### src/rtl/bit_pattern_gen.sv
// bit_pattern_gen: builds an LSB-justified run of ones, one bit per clock.
// start launches a build; done stays up until start is released.
module bit_pattern_gen #(
    parameter int width = 8
) (
    input  logic             clk,
    input  logic             reset,
    input  logic             start,
    input  logic [3:0]       count_in,
    output logic             busy,
    output logic             z,
    output logic             done,
    output logic [width-1:0] pattern
);

    typedef enum logic [1:0] {
        S_IDLE,
        S_SHIFT,
        S_DONE
    } state_t;

    localparam logic [3:0]       WMAX = 4'(width);
    localparam logic [width-1:0] ONE  = width'(1);

    state_t           state;
    state_t           state_nx;
    logic [width-1:0] sr;
    logic [width-1:0] sr_nx;
    logic [3:0]       rem;
    logic [3:0]       rem_nx;
    logic [3:0]       load_cnt;

    // requests wider than the word saturate to an all-ones pattern
    assign load_cnt = (count_in > WMAX) ? WMAX : count_in;

    always_ff @(posedge clk) begin
        if (reset) begin
            state <= S_IDLE;
            sr    <= '0;
            rem   <= '0;
        end else begin
            state <= state_nx;
            sr    <= sr_nx;
            rem   <= rem_nx;
        end
    end

    always_comb begin
        state_nx = state;
        sr_nx    = sr;
        rem_nx   = rem;
        unique case (state)
            S_IDLE: begin
                if (start) begin
                    state_nx = S_SHIFT;
                    sr_nx    = '0;
                    rem_nx   = load_cnt;
                end
            end
            S_SHIFT: begin
                if (rem != 4'd0) begin
                    // shift form also covers width == 1
                    sr_nx  = (sr << 1) | ONE;
                    rem_nx = rem - 4'd1;
                end else begin
                    state_nx = S_DONE;
                end
            end
            S_DONE: begin
                if (!start) begin
                    state_nx = S_IDLE;
                end
            end
            default: begin
                state_nx = S_IDLE;
            end
        endcase
    end

    assign busy    = (state == S_SHIFT);
    assign done    = (state == S_DONE);
    assign z       = (rem == 4'd0);
    assign pattern = done ? sr : '0;

endmodule

### config.mk
export PLATFORM = asap7
export DESIGN_NAME = bit_pattern_gen
export DESIGN_NICKNAME = d
export VERILOG_FILES = /design/src/rtl/bit_pattern_gen.sv
export SDC_FILE = /design/constraint.sdc
export NUM_CORES = 1
export LEC_CHECK = 0
export ABC_CLOCK_PERIOD_IN_PS = 700
export CAP_MARGIN = 10
export CELL_PAD_IN_SITES_DETAIL_PLACEMENT = 1
export CELL_PAD_IN_SITES_GLOBAL_PLACEMENT = 1
export CORE_MARGIN = 1
export CORE_UTILIZATION = 50
export CORNER = TC
export CTS_CLUSTER_DIAMETER = 20
export DETAILED_ROUTE_END_ITERATION = 16
export DONT_BUFFER_PORTS = 1
export GPL_ROUTABILITY_DRIVEN = 0
export HOLD_SLACK_MARGIN = 5.0
export MAX_ROUTING_LAYER = M5
export PLACE_DENSITY = 0.83
export SYNTH_ARGS = -nofsm -noshare
export SYNTH_HDL_FRONTEND = slang
export SYNTH_SLANG_ARGS = --single-unit
export TNS_END_PERCENT = 10
### constraint.sdc
# times in ps, capacitances in fF
create_clock -name clk -period 700 [get_ports clk]
set_input_delay 140 -clock clk [delete_from_list [all_inputs] [get_ports clk]]
set_output_delay 140 -clock clk [all_outputs]
set_load 10 [all_outputs]
**After elaboration in Yosys (flattened, before gate mapping)**

Index checks and enable logic that the tools add are counted.
W data, S select, Z words.

- Divide/modulo/power cells: 0
- Order comparisons: 1
- Bitwise gates (word level): 0
- Muxes and demuxes: 12
- Add/subtract/negate cells: 1
- Shift operators: 0
- Equality and inequality tests: 6
- $mul: 0
- Reduce and logical (&&, ||, !) cells: 6

Operator list:

| kind | count |
|---|---|
| $mux W8 | 3 |
| $pmux W8 S2 | 1 |
| $mux W4 | 3 |
| $pmux W4 S2 | 1 |
| $mux W2 | 3 |
| $ne A2 B2 Y1 const B | 3 |
| $pmux W2 S3 | 1 |
| $reduce_and A3 Y1 | 2 |
| $gt A4 B4 Y1 const B | 1 |
| $logic_not A4 Y1 | 1 |
| $reduce_bool A4 Y1 | 1 |
| $sub A4 B1 Y4 const B | 1 |
| $eq A2 B1 Y1 const B | 1 |
| $eq A2 B2 Y1 const B | 1 |
| $logic_not A2 Y1 | 1 |
| $ne A2 B1 Y1 const B | 1 |
| $reduce_bool A2 Y1 | 1 |

- Memories kept: 0
- Flip-flop bits (word level): 14
- RAM bits: 0
- Input bits: 7
- Bits in read-only memories: 0
- Latch bits: 0

**Logic depth before layout (Yosys ltp)**

Gate-level depths: netlist of the first run.

- Word-level depth: 4
- Gate-level depth with buffers: 6

**Worst setup path after synthesis of the first run**

OpenSTA, ideal clock, no wires.

- Kind: register to output
- Start point: register state[0]
- End point: output port busy
- Cell stages (with the launch flop): 4
- Path buffers: 0
- Setup slack: 384.7 ps
- Data arrival time: 175.3 ps
- Cells stage by stage: DFFHQNx1 -> INVx1 -> NAND2x1 -> INVx1

- Longest elaborated chain between the ends: 1

Ends and longest elaborated chain:

| item | RTL line | text |
|---|---|---|
| start: declaration | 25 | `state_t state;` |
| start signal: assignment | 42 | `state <= state_nx;` |
| $eq A2 B1 Y1 | 80 | `assign busy = (state == S_SHIFT);` |
| end: declaration | 10 | `output logic busy,` |

Every way passes these cells.

**Worst setup path in the final report of the first run**

- Start point: register state[1]
- End point: output port pattern[7]

- Longest elaborated chain between the ends: 2

Ends and longest elaborated chain:

| item | RTL line | text |
|---|---|---|
| $eq A2 B2 Y1 | 81 | `assign done = (state == S_DONE);` |
| $mux W8 | 83 | `assign pattern = done ? sr : '0;` |
| end: declaration | 13 | `output logic [width-1:0] pattern` |

Every way passes these cells.

==> results.ini, run 1 <==
[cts]
cts_tree=done
clkSlewWorstSetupHoldPaths_ps=24
clk_latency_ps=42
cts.path.max_buffers=2
postCtsSetupRepairBufs=0
cts_buffers=3
h-tree-depth=1
cts_resized=0
cts_root_buffer=BUFx2
clock-sinks=14
cts_hold_buf=0

[setup_path]
critPathBufInv=1
critical_path_class=reg -> out
cp_slowest_cell=DFFHQNx1
critPathRequiredTime_ps=560
critPathMaxFanout=9
max_stage_delay_ps=70
worstSetupEndpointType=output port
crit_chain=INVx1 -> NAND2x2 -> NOR2x1
cpLargestDelayFamily=simple AND/OR/NAND/NOR gates
cp-start-kind=flip-flop
critPathArrivalTime_ps=237
reg2reg_depth=4
crit_cells=3

[routing]
final_antenna_net_count=0
vias=633
drc=0
drtIter0Drc=10
wl_per_cell_um=1.66
drt-vias-per-instance=6.15
wirelength_um=171
dr.pass1.iters=3

[cells_and_area]
fill_cells=136
fin_cells=103
layout-drive-gt1-share=0.169
diodes=0
area_growth_pct=8.71
fin_area_um2=10.7
nets=80

[logic_synthesis]
synth_area_leaders=DFFHQNx1 (41%), OAI22x1 (10%), NOR2x1 (8.8%), AO32x1 (4.7%), INVx1 (3.5%)
yosysTopAreaCellShare=0.413
synthTopCellsByCount=DFFHQNx1 (14), NOR2x1 (10), INVx1 (8)
yosys_warnings=1
ys_seq_area_frac=0.413
async_flop_share=0
ys_ff_latch=14
synth_area_leader_cell=DFFHQNx1
synthesis.nets=77
avgSynthCellArea_um2=0.141
yosysMostFrequentCell=DFFHQNx1
netlist_instances=70
synthFlopType=DFFHQNx1
yosysUniqueCellTypes=18
synthesis.area_um2=9.89

[placement]
pre_cts_ws_ps=373
dpl-instance-area_um2=10.5
placed_cells=100
dp_hpwl_um=135
port_buffers=0

[timing]
grt_setup_unrepaired=false
fmaxAchievable_mhz=2660
holdWs_ps=54.9
finalSetupViolCount=0
slew_viol_final=0
skew_ps=2.64
setup_ws_ps=323
period_share=0.538
worstMarginPinSlew_ps=123
min_period_ps=377
slew_headroom=0.617
setup_tns_ps=0
hold_viol_final=0

[run_status]
status=finished clean

[power]
vdd_drop_max_v=0.00131
power.leakage_nw=7.21
p_per_area_nw_per_um2=5060

[die]
initial_core_util=0.523
die_w_um=6.45
die_h_um=6.45
fp-row-count=16
ios=18
die_area_um2=41.6
core_um2=18.9

[hold_path]
min-delay-path-class=reg -> reg
worst_hold_path.num_cells=1

[grt]
grt-ovfl-total=0
grt_pass1_wl_um=292
gr-usage-all-layers=0.0735
grt_max_degree=10
grt_pass1_vias=664

[run]
max-cap-violations=0

## final timing paths
kind / startpoint / end / slack, ps
worst max-delay path: state[1] / pattern[7] / 323
worst min-delay path: sr[7] / sr[7] / 55
worst max register to register: rem[0] / sr[2] / 388
worst min register to register: sr[7] / sr[7] / 55
## layout by cell type (no fill, tap or decap), drive strengths merged
cell type,instances
AND2,2
AND4,2
AO21,3
AO32,4
AOI21,2
BUF,3
DFFHQN,14
INV,8
NAND2,6
NAND3,1
NOR2,11
OA211,3
OA31,1
OAI21,2
OAI22,7
OR3,2
## routing by layer
layer	vias up	global-route usage	routed length (um)
M3	31	0.104	78
M4	15	0.0263	12
M1	250	-	-
M5	0	0.0352	13
M2	337	0.113	66
M7	-	-	0
M6	0	-	0
## logic make-up (layout without fill, tap and decap cells)
logic type,Yosys count,in the layout,share of synthesized area
buf+inv,10,11,0.0649
compound gates,22,22,0.282
flops,14,14,0.413
simple gates,24,24,0.240
## worst register-to-register path: stages (launching register included)
cell and delay [ps]:
DFFHQNx1 71, AND4x1 88, OA31x2 66, OR3x1 58, OAI22x1 24
## layout make-up
| type | count | area (um^2) | share of cell area |
|---|---|---|---|
| Clock buffer | 3 | 0.219 | 0.0204 |
| Inverter | 8 | 0.350 | 0.0326 |
| Multi-Input combinational cell | 46 | 5.16 | 0.480 |
| Sequential cell | 14 | 4.08 | 0.380 |
| Tap cell | 32 | 0.933 | 0.0868 |
## sequential cells by signal (all words and copies together), names as in the netlist
name   cells
sr         8
rem        4
state      2
## metrics by stage
step,total power [W],util
6_report,0.0000544,0.569
2_1_floorplan,0.0000440,-
3_3_place_gp,0.0000436,0.557
5_1_grt,0.0000561,0.569
4_1_cts,0.0000546,0.569
3_5_place_dp,0.0000438,0.557
## report_power, final
group          internal (W)  switching (W)  total [W]  leakage, nW
logic            0.00000451      0.0000104  0.0000149         3.91
clock network    0.00000445     0.00000718  0.0000116        0.205
registers         0.0000257     0.00000206  0.0000278         3.10
(Power assumes the default switching activity.)
==> inputs of run 2 (changes only) <==
Settings changed: ABC_AREA set to 1, ABC_CLOCK_PERIOD_IN_PS 700 to 320, CORE_UTILIZATION 50 to 42, PLACE_DENSITY 0.83 to 0.76.
Clock period 700 ps to 320 ps, I/O delays scaled along.
==> run 2 against run 1 <==
Net effect: synthesized cell count rose by 56%; register-to-register slack got worse by 300 ps; area after synthesis rose by 26%; cell area rose by 27%; power rose to 2.6 times the previous value; clock power rose by 120%; core utilization fell by 7.6 points; via count rose by 30%; count of clock-buffer cells in the layout did not move; global-route usage fell by 0.64 points; cell count rose by 45%; critical endpoint is now z; largest power group unchanged; highest routed layer unchanged.
==> results.ini, run 2 <==
[run_status]
status=finished clean

[timing]
hold_viol_final=0  ; unchanged
skew_ps=3.09  ; +0.452 ps
min_period_ps=281
worstMarginPinSlew_ps=121  ; -2.09 ps
fmaxAchievable_mhz=3560
slew_headroom=0.623  ; +0.00653
holdWs_ps=13.0  ; -41.9 ps
setup_tns_ps=0  ; unchanged
period_share=0.877
grt_setup_unrepaired=false
slew_viol_final=0  ; unchanged
finalSetupViolCount=0  ; unchanged

[routing]
final_antenna_net_count=0  ; unchanged
dr.pass1.iters=2  ; -1
vias=822  ; +30%
drt-vias-per-instance=5.52  ; -10%
wl_per_cell_um=1.46  ; -12%
drtIter0Drc=16  ; +6
drc=0  ; unchanged
wirelength_um=218  ; +27%

[die]
die_area_um2=55.4  ; +33%
die_w_um=7.44  ; +15%
ios=18  ; unchanged
core_um2=27.7  ; +47%
fp-row-count=19  ; +3
die_h_um=7.44  ; +15%
initial_core_util=0.449  ; -0.0737

[power]
vdd_drop_max_v=0.00441  ; +240%
power_w=0.000139  ; +160%
power.leakage_nw=10.4  ; +45%
p_per_area_nw_per_um2=10200  ; +100%

[setup_path]
critPathArrivalTime_ps=217  ; -20 ps
cpLargestDelayFamily=flip-flops
worstSetupEndpointType=output port
critPathMaxFanout=5  ; -4
cp_slowest_cell=DFFHQNx1
critPathRequiredTime_ps=256  ; -304 ps
critical_path_class=reg -> out
critPathBufInv=1  ; unchanged
crit_chain=AND2x2 -> NAND2x1 -> INVx1
reg2reg_depth=5  ; +1
reg2reg_from=state[1]
cp-start-kind=flip-flop
reg2reg_slack_ps=85  ; -303 ps
max_stage_delay_ps=71  ; about the same
worstReg2RegEnd=rem[2]

[cts]
cts_tree=done
cts_hold_buf=0  ; unchanged
clkSlewWorstSetupHoldPaths_ps=25  ; about the same
h-tree-depth=1  ; unchanged
cts_buffers=3  ; unchanged
cts_resized=0  ; unchanged
clk_latency_ps=42  ; about the same
postCtsSetupRepairBufs=0  ; unchanged
cts_root_buffer=BUFx2
clock-sinks=14  ; unchanged
cts.path.max_buffers=2  ; unchanged

[grt]
grt_max_degree=12  ; +2
grt-ovfl-total=0  ; unchanged
grt_pass1_vias=866  ; +30%
grt_pass1_wl_um=381  ; +30%
gr-usage-all-layers=0.0671  ; -0.00643

[cells_and_area]
area_growth_pct=9.60
top_register=sr
most-common-layout-cells=NAND2x1 (27), INVx1 (17), DFFHQNx1 (14)
fill_cells=221  ; +63%
diodes=0  ; unchanged
layout-drive-gt1-share=0.108  ; -0.0609
fin_cells=149  ; +45%
fin_area_um2=13.6  ; +27%
regArea_um2=4.08  ; unchanged
final_common_cell=NAND2x1
top_regs=sr x8, rem x4, state x2
multi_input_area_um2=7.23  ; +40%
nets=120  ; +50%
largest_register_ffs=8  ; unchanged

[logic_synthesis]
synthFlopType=DFFHQNx1
synth_area_leader_cell=DFFHQNx1
ys_seq_area_frac=0.328  ; -0.0851
ys_ff_latch=14  ; unchanged
avgSynthCellArea_um2=0.114  ; -19%
yosysMostFrequentCell=NAND2x1
yosysUniqueCellTypes=16  ; -2
async_flop_share=0  ; unchanged
synthesis.nets=116  ; +51%
yosysTopAreaCellShare=0.328  ; -0.0851
yosys_warnings=1  ; unchanged
synthTopCellsByCount=NAND2x1 (27), INVx1 (17), DFFHQNx1 (14)
netlist_instances=109  ; +56%
synthesis.area_um2=12.5  ; +26%
synth_area_leaders=DFFHQNx1 (33%), NAND2x1 (19%), AOI21x1 (11%), AND3x1 (9.1%), OAI21x1 (6.6%)

[hold_path]
min-delay-path-class=in -> reg
min_to=sr[1]
worst_hold_path.num_cells=1  ; unchanged
hp-start=reset

[placement]
placed_cells=146  ; +46%
dpl-instance-area_um2=13.4  ; +28%
dp_hpwl_um=177  ; +31%
port_buffers=0  ; unchanged

[run]
max-cap-violations=0  ; unchanged

run 2: cell count changes in the layout (fill, tap and decap cells not counted), sizes merged, moves of 2 or more:
cell,before,now
NAND2,6,27
AND3,0,13
AOI21,2,12
INV,8,18
OAI22,7,0
OAI21,2,7
AO32,4,0
NOR2,11,7
OA211,3,0
AND2,2,4
AND4,2,0
BUF,3,5
OR3,2,0
run 2: worst max path at each step:
stage          endpoint  cells after the start     start
2_1_floorplan    rem[2]                      6  state[1]
3_3_place_gp     rem[3]                      5  state[1]
3_5_place_dp     rem[2]                      5  state[1]
4_1_cts               z                      3    rem[0]
5_1_grt               z                      3    rem[0]
6_report              z                      3    rem[0]
run 2: final cells by class:
type | instances | share of cell area
Multi-Input combinational cell | 74 | 0.530
Sequential cell | 14 | 0.299
Tap cell | 38 | 0.0812
Clock buffer | 3 | 0.0160
Timing Repair Buffer | 2 | 0.0128
Inverter | 18 | 0.0609
run 2: metrics by stage:
stage / setup slack, ps / utilization
floorplan: 82.0 / -
global placement: 86.0 / 0.485
finish: 39.3 / 0.493
detailed placement: 81.4 / 0.485
CTS: 38.0 / 0.493
global route: 30.5 / 0.493
run 2: power breakdown:
part / switching (W) / internal [W] / leakage [nW]
clock network: 0.0000160 / 0.00000975 / 0.205
registers: 0.00000410 / 0.0000574 / 3.10
logic: 0.0000367 / 0.0000148 / 7.14
run 2: routing by layer:
layer  vias up  global-route usage  wire, um
M1         345                   -         -
M2         436               0.107        89
M3          27              0.0945        99
M4          14              0.0275        17
M5           0              0.0251        11
M6           0                   -         0
M7           -                   -         0
run 2: worst reg2reg max path, delay by kind of cell, from the launching register on:
family	cells	stage delay [ps]
compound gates	2	85
flops	1	75
simple gates	2	39
buf+inv	1	26
run 2: kinds of logic (layout without fill, tap and decap cells):
logic type                count (synthesis)  count (layout)  synth area share
and+or+nand+nor                          52              52             0.376
xor gates and xnor gates                  1               1            0.0129
buffers and inverters                    21              23            0.0913
AOI/OAI and AO/OA                        21              21             0.192
DFF                                      14              14             0.328
